[src/rtl/multi_tick_gen_pkg.sv]
// Shared timing constants for the traffic-light clock-enable path.
// Divide values assume a 125 MHz system clock.
package traffic_timing_pkg;

   localparam int CLK_HZ        = 125_000_000;
   localparam int N_CH_DEFAULT  = 4;
   localparam int DIV_1HZ       = CLK_HZ;
   // Square output toggles per tick, so a 2 Hz blink needs a 4 Hz tick.
   localparam int DIV_2HZ_BLINK = CLK_HZ / 4;
   localparam int DIV_FAST      = CLK_HZ / 1000;

endpackage

[src/rtl/multi_tick_gen_tick_channel.sv]
// One divide channel: runtime divide register, enable-gated counter, and
// registered tick / square / one-shot done flags.
module tick_channel #(
   parameter int W           = 27,
   parameter int DIV_DEFAULT = 125000
) (
   input  logic         clk,
   input  logic         resetSW_n,
   input  logic         en,
   input  logic         oneshot,
   input  logic         restart,
   input  logic         load_hit,
   input  logic [W-1:0] load_div,
   output logic         tick,
   output logic         square,
   output logic         done
);

   logic [W-1:0] r_div;
   logic [W-1:0] r_cnt;
   logic         r_tick;
   logic         r_square;
   logic         r_done;

   always_ff @(posedge clk or negedge resetSW_n) begin
      if (!resetSW_n) begin
         r_div    <= W'(DIV_DEFAULT);
         r_cnt    <= '0;
         r_tick   <= 1'b0;
         r_square <= 1'b0;
         r_done   <= 1'b0;
      end else if (restart || load_hit) begin
         // Restart and load may land on the same edge; the load still wins for div.
         if (load_hit) r_div <= load_div;
         r_cnt    <= '0;
         r_tick   <= 1'b0;
         r_square <= 1'b0;
         r_done   <= 1'b0;
      end else if (r_div == '0) begin
         r_cnt  <= '0;
         r_tick <= 1'b0;
      end else if (!en || r_done) begin
         r_tick <= 1'b0;
      end else if (r_cnt == r_div - W'(1)) begin
         r_cnt    <= '0;
         r_tick   <= 1'b1;
         r_square <= ~r_square;
         r_done   <= oneshot;
      end else begin
         r_cnt  <= r_cnt + W'(1);
         r_tick <= 1'b0;
      end
   end

   assign tick   = r_tick;
   assign square = r_square;
   assign done   = r_done;

endmodule

[src/rtl/multi_tick_gen.sv]
// N-channel clock-enable generator: decodes divide-register writes and fans
// restart / enable out to one tick_channel per output bit.
module multi_tick_gen
   import traffic_timing_pkg::*;
#(
   parameter  int N_CH        = N_CH_DEFAULT,
   parameter  int W           = 27,
   parameter  int DIV_DEFAULT = DIV_FAST,
   localparam int LW          = (N_CH > 1) ? $clog2(N_CH) : 1
) (
   input  logic            clk,
   input  logic            resetSW_n,
   input  logic [N_CH-1:0] en,
   input  logic [N_CH-1:0] oneshot,
   input  logic            restart,
   input  logic            load,
   input  logic [LW-1:0]   load_ch,
   input  logic [W-1:0]    load_div,
   output logic [N_CH-1:0] tick,
   output logic [N_CH-1:0] square,
   output logic [N_CH-1:0] done
);

   for (genvar g = 0; g < N_CH; g++) begin : g_ch
      logic w_load_hit;

      // Addresses at or beyond N_CH match no channel, so such writes vanish.
      assign w_load_hit = load && (int'(load_ch) == g);

      tick_channel #(
         .W           (W),
         .DIV_DEFAULT (DIV_DEFAULT)
      ) u_ch (
         .clk       (clk),
         .resetSW_n (resetSW_n),
         .en        (en[g]),
         .oneshot   (oneshot[g]),
         .restart   (restart),
         .load_hit  (w_load_hit),
         .load_div  (load_div),
         .tick      (tick[g]),
         .square    (square[g]),
         .done      (done[g])
      );
   end

endmodule

[config.mk]
export PLATFORM = asap7
export DESIGN_NAME = multi_tick_gen
export DESIGN_NICKNAME = d
export VERILOG_FILES = /design/src/rtl/multi_tick_gen_pkg.sv /design/src/rtl/multi_tick_gen_tick_channel.sv /design/src/rtl/multi_tick_gen.sv
export SDC_FILE = /design/constraint.sdc
export NUM_CORES = 1
export LEC_CHECK = 0
export BUFFER_PORTS_ARGS = -buffer_cell BUFx2_ASAP7_75t_R
export CORE_MARGIN = 2
export CORE_UTILIZATION = 45
export CORNER = TC
export DETAILED_ROUTE_END_ITERATION = 16
export GPL_TIMING_DRIVEN = 0
export HOLD_SLACK_MARGIN = 8.0
export PLACE_DENSITY = 0.71
export SYNTH_ARGS = -nofsm -noshare
export SYNTH_HDL_FRONTEND = slang
export SYNTH_HIERARCHICAL = 1
export SYNTH_MINIMUM_KEEP_SIZE = 0
export SYNTH_SLANG_ARGS = --single-unit
[constraint.sdc]
# times in ps, capacitances in fF
create_clock -name clk -period 820 [get_ports clk]
set_clock_uncertainty 20 [all_clocks]
set_input_delay 164 -clock clk [delete_from_list [all_inputs] [get_ports clk]]
set_output_delay 164 -clock clk [all_outputs]
set_load 5 [all_outputs]
# --- Yosys cells after proc, flatten, opt, wreduce, memory -nomap -nowiden ---
# Index checks and enable logic that the tools add are counted.
totals:
  register_bits: 228
  elab_cells: 148
classes:
  addsub: 8
  eq_ne: 19
  bitwise_logic: 4
  reduce_logical: 33
  mux: 64
ops:
  columns: ["cell", "n"]
  rows:
  - ["2-to-1 mux 27 bit", 16]
  - ["adder 27 x 1 -> 27 bit, second input constant", 4]
  - ["equality test 27 bit", 4]
  - ["zero test 27 bit", 4]
  - ["subtractor 27 x 1 -> 27 bit, second input constant", 4]
  - ["2-to-1 mux 1 bit", 48]
  - ["inequality test 2 x 1 -> 1 bit, second input constant", 8]
  - ["inequality test 3 x 1 -> 1 bit, second input constant", 4]
  - ["AND reduction 3 bit", 4]
  - ["logical OR 1 bit", 8]
  - ["AND reduction 2 bit", 4]
  - ["nonzero test 2 bit", 4]
  - ["equality test 2 bit, second input constant", 2]
  - ["logical AND 1 bit", 4]
  - ["zero test 1 bit", 4]
  - ["NOT 1 bit", 4]
  - ["equality test 2 x 1 -> 1 bit, second input constant", 1]
  - ["zero test 2 bit", 1]

# --- Longest topological paths before layout ---
logic_depth:
  word_depth: 6
  depth_mapped: 12

# --- Modules after synthesis ---
# Netlist, hierarchy kept.
modules_own_cells:
  columns: ["mod", "area_each_um2", "cells_each", "seq_area_each_um2", "n_inst"]
  rows:
  - ["tick_channel (g_ch[0].u_ch ...)", 55.754, 370, 21.608, 3]
  - ["tick_channel (g_ch[3].u_ch)", 59.020, 406, 21.608, 1]
  - ["multi_tick_gen", 0.510, 6, 0.000, 1]

# --- Least setup slack after synthesis ---
# OpenSTA, ideal clock, no wires.
synth_path:
  path_kind: "input to register"
  from: "input port load_ch[0]"
  to: "register g_ch[0].u_ch.r_cnt[23]"
  slack_ps: 297.3
  setup_time_ps: 19.9
  n_path_buf: 2
  arrival_ps: 482.7
  cell_stages: 11
  cell_sequence: "INVx2 AND3x2 BUFx2 NOR2x1 NAND2x1 OAI21x1 OR5x2 BUFx6f OR4x1 XOR2x2 AND3x2"
synth_between:
  elab_chain_cells: 4
  elab_cells_between_ends: 5
  classes_between: "eq/ne: 1; mux: 1; reduce/logical: 3"
synth_rtl:
  columns: ["item", "line_no", "text"]
  rows:
  - ["start, declared", "multi_tick_gen.sv:17", "input logic [LW-1:0] load_ch,"]
  - ["zero test 2 bit *", "multi_tick_gen.sv:28", "assign w_load_hit = load && (int'(load_ch) == g);"]
  - ["logical AND 1 bit *", "multi_tick_gen.sv:28", null]
  - ["net g_ch[0].w_load_hit", "multi_tick_gen.sv:25", "logic w_load_hit;"]
  - ["logical OR 1 bit *", "multi_tick_gen_tick_channel.sv:32", "end else if (restart || load_hit) begin"]
  - ["inequality test 3 x 1 -> 1 bit (no line) or 2-to-1 mux 27 bit (tied branches)", null, null]
  - ["end signal, assigned", "multi_tick_gen_tick_channel.sv:50", "r_cnt <= r_cnt + W'(1);"]
  - ["end, declared", "multi_tick_gen_tick_channel.sv:20", "logic [W-1:0] r_cnt;"]
# Mark *: on every way through the listed nets, which the timed path passes. The rest lies on a longest branch.
# A chain may end at the register's enable or synchronous reset.

# --- Final worst setup path ---
layout_path:
  from: "register g_ch[2].u_ch.r_div[12]"
  to: "register g_ch[2].u_ch.r_cnt[23]"
layout_between:
  elab_chain_cells: 6
  elab_cells_between_ends: 8
  classes_between: "add/sub: 1; eq/ne: 2; mux: 4; reduce/logical: 1"
layout_rtl:
  columns: ["item", "line_no", "text"]
  rows:
  - ["start, declared", "multi_tick_gen_tick_channel.sv:19", "logic [W-1:0] r_div;"]
  - ["start signal, assigned", "multi_tick_gen_tick_channel.sv:27", "r_div <= W'(DIV_DEFAULT);"]
  - ["start signal, assigned", "multi_tick_gen_tick_channel.sv:34", "if (load_hit) r_div <= load_div;"]
  - ["subtractor 27 x 1 -> 27 bit", "multi_tick_gen_tick_channel.sv:44", "end else if (r_cnt == r_div - W'(1)) begin"]
  - ["equality test 27 bit", "multi_tick_gen_tick_channel.sv:44", null]
  - ["2-to-1 mux 27 bit", "multi_tick_gen_tick_channel.sv:44", null]
  - ["2-to-1 mux 27 bit", "multi_tick_gen_tick_channel.sv:42", "end else if (!en || r_done) begin"]
  - ["2-to-1 mux 27 bit", "multi_tick_gen_tick_channel.sv:39", "end else if (r_div == '0) begin"]
  - ["2-to-1 mux 27 bit", "multi_tick_gen_tick_channel.sv:32", null]
  - ["end signal, assigned", "multi_tick_gen_tick_channel.sv:50", null]
  - ["end, declared", "multi_tick_gen_tick_channel.sv:20", null]
# Several ways; a longest one is shown, not always the timed one. The select of a mux whose other input is x is not followed.

==> metrics.log <==
[metrics] portion of synthesized cell area occupied by the leading cell type: 0.381
[metrics] number of antenna-violating nets in the routed design: 0
[metrics] Worst R2R Setup Slack: 316 ps
[metrics] number of iterations in the first detailed-routing pass: 6
[metrics] Routed Wire Length: 5.03 mm
[metrics] Area contributors post-synth: DFFASRHQNx1 (38%), XNOR2x2 (9.4%), XOR2x2 (6.2%)
[metrics] total negative setup slack: 0 ps
[metrics] via count of the first global-routing pass: 14.1k
[metrics] Placement Setup Slack: between 200 and 250 ps
[metrics] end point of the most critical hold path: g_ch[3].u_ch/square
[metrics] TritonCTS clock tree: built
[metrics] DR iter-0 viols: 459
[metrics] critical register-to-register path endpoint: g_ch[2].u_ch/r_cnt[23]
[metrics] Crit Path Max Fanout: 10
[metrics] final period utilization: 0.614
[metrics] Max clock buf depth: 3
[metrics] number of buffers added on ports: 52
[metrics] post-synthesis sequential area ratio: 0.381
[metrics] Total GRT Usage: 0.0829
[metrics] minimum clock period after layout: between 500 and 600 ps
[metrics] Mapped Cells: 1522
[metrics] CTS-repair resized insts: 0
[metrics] most common cell in the netlist: DFFASRHQNx1
[metrics] fraction of registers with async set/reset: 1.00
[metrics] Avg WL per Cell: 2.53 um
[metrics] number of inserted diodes: 0
[metrics] number of buffers added by the clock tree synthesis step: 15
[metrics] global-route wire length before repair: 7.66 mm
[metrics] critical setup path kind: flop to flop
[metrics] summed instance area of the synthesized netlist: 227 um2
[metrics] synth unique cells: between 40 and 50
[metrics] worst min-delay path category: flop to flop
[metrics] run status: finished clean
[metrics] H-tree depth: 1
[metrics] power density normalized to cell area: 3280 mW/mm2
[metrics] DPL Wire Length: 3.72 mm
[metrics] clock slew seen by the registers of the worst setup and hold paths: roughly 17 ps
[metrics] clock root buffer: BUFx8
[metrics] crit path launch type: flop
[metrics] synth cell count leaders: DFFASRHQNx1 (228), NOR2x1 (135), XNOR2x2 (133)
[metrics] worst hold path cell count: 1
[metrics] ratio of routed vias to standard cells: 7.98
[metrics] fillcell total: 2530
[metrics] initial core utilization: 0.458
[metrics] Pins Over Slew Limit: 0
[metrics] number of post-CTS setup repair buffers: 0
[metrics] Sinks on Clock Net: 228
[metrics] last weighted congestion value of the routability-driven placer: 0.595
[metrics] worst slew slack as a fraction of its limit: 0.384
[metrics] pin count of the biggest net entering global routing: 94
[metrics] Peak VDD IR: 0.00177 V
[metrics] die outline width: around 26 um
[metrics] critical path startpoint: g_ch[2].u_ch/r_div[12]
[metrics] YS warnings: 36
[metrics] Final Net Count: between 1.5k and 2k
[metrics] crit path setup slack, layout: 316 ps
[metrics] residual overflow from global routing: 0
[metrics] predominant post-synthesis flop cell: DFFASRHQNx1
[metrics] Die Span Y: 26.4 um
[metrics] critical path data arrival time: 548 ps
[metrics] actual slew at the worst max-slew pin: 197 ps
[metrics] WP data required: around 860 ps
[metrics] beginning of the worst register-to-register path: g_ch[2].u_ch/r_div[12]
[metrics] Synth Register Bits: roughly 230
[metrics] area of the die: 700 um2
[metrics] top cell type by total area after synthesis: DFFASRHQNx1
[metrics] Skew-Pair Late Insertion Delay: roughly 87 ps
[metrics] path depth of the worst reg2reg path: 9
[metrics] hold buffers post-CTS: 0
[metrics] total via count in the routed design: 15.9k
[metrics] ports placed on the boundary: 53
[metrics] mean post-synth cell area: around 0.15 um2
[metrics] max-cap viol count: 0
[metrics] synthesis-to-finish area growth: 11.1%
[metrics] setup repair after global routing missed its margin: false
[metrics] DR DRC count: 0
[metrics] highest attainable clock frequency: 1990 MHz
[metrics] source of the worst hold timing path: g_ch[3].u_ch/square
[metrics] number of endpoints failing setup at the final stage: 0
[metrics] Post-Route Utilization: 0.509
[metrics] share of final-layout standard cells stronger than drive strength 1: 0.326
[metrics] leakage power of the design: 177 nW
[metrics] core outline area: roughly 490 um2
[metrics] endpoint kind of the worst setup timing path: flop
[metrics] number of hold violations in the final report: 0
[metrics] standard-cell row count: 82
[stage by stage]
step                cell area (um2)  hold WS, ps  total power [mW]  instances
finish                          252         50.6             0.827       1990
CTS                             252         50.6             0.826       1990
global placement                245         50.1             0.563       1962
floorplan                       237         48.0             0.525       1746
detailed placement              246         50.9             0.567       1964
global route                    252         52.7             0.851       1990
[worst max-delay path by stage]
stage / to / depth (start not counted)
4_1_cts: g_ch[0].u_ch/r_cnt[26] / 9
5_1_grt: g_ch[0].u_ch/r_cnt[26] / 9
6_report: g_ch[2].u_ch/r_cnt[23] / 9
3_3_place_gp: g_ch[2].u_ch/r_div[3] / 1
3_5_place_dp: g_ch[2].u_ch/r_cnt[23] / 12
2_1_floorplan: g_ch[0].u_ch/r_cnt[23] / 11
[registers in the layout, summed over array words and instances, names as in the netlist]
signal / count
g_ch.u_ch/r_div: 108
g_ch.u_ch/done: 4
g_ch.u_ch/square: 4
g_ch.u_ch/r_cnt: 108
g_ch.u_ch/tick: 4
[where the power goes]
part | internal, mW | switching (mW)
Sequential | 0.258 | 0.0456
Clock | 0.133 | 0.128
Combinational | 0.138 | 0.124
[cell usage in the layout (no fill, tap or decap), drive strengths merged, types with 8 or more instances in the layout]
master / count
NOR3: 12
AND2: 49
TIEHI: 228
OA21: 17
AND4: 110
AO32: 8
OAI22: 9
INV: 72
BUF: 149
AND5: 30
OR3: 71
OR2: 22
AO21: 127
NAND2: 51
AND3: 142
XNOR2: 136
NAND3: 10
OAI21: 22
OR4: 46
DFFASRHQN: 228
XOR2: 88
NOR2: 136
OR5: 32
AOI21: 12
[logic make-up (layout without fill, tap and decap cells)]
kind of cell             Yosys count  count (layout)  synth area share
adder cells (fa/ha/maj)            3               3           0.00174
flip-flops                       228             228             0.381
AND/OR/NAND/NOR                  711             711             0.316
AO/OA/AOI/OAI                    211             211            0.0971
other                              4             228          0.000771
XOR/XNOR                         224             224             0.159
buffers and inverters            141             221            0.0446
[worst max-delay path, cell delays in order (launching register included)]
cell         delay, ps
DFFASRHQNx1         81
AND4x2              57
AND5x2              46
AND5x2              48
OAI21x1             29
OR5x2               67
BUFx6f              27
OR4x1               41
XOR2x2              35
AND3x2              27
[routing by layer]
| metal | up-vias | track usage | routed length [um] |
|---|---|---|---|
| M7 | - | 0 | 0 |
| M6 | 0 | 0 | 6 |
| M5 | 4 | 0.0105 | 88 |
| M4 | 63 | 0.0206 | 588 |
| M3 | 950 | 0.164 | 2440 |
| M2 | 9078 | 0.208 | 1910 |
| M1 | 5779 | - | - |
[area by class of cell]
| class | instances | area (um2) | share of cell area |
|---|---|---|---|
| multi-input combinational | 1149 | 130 | 0.516 |
| sequential | 228 | 86.4 | 0.343 |
| tie | 228 | 9.97 | 0.0396 |
| buffer | 77 | 7.29 | 0.0289 |
| clock buffer | 18 | 4.96 | 0.0197 |
| tap | 164 | 4.78 | 0.0190 |
| timing repair buffer | 54 | 4.77 | 0.0189 |
| inverter | 64 | 2.83 | 0.0112 |
| clock inverter | 8 | 0.802 | 0.00318 |
(Power assumes the default switching activity.)
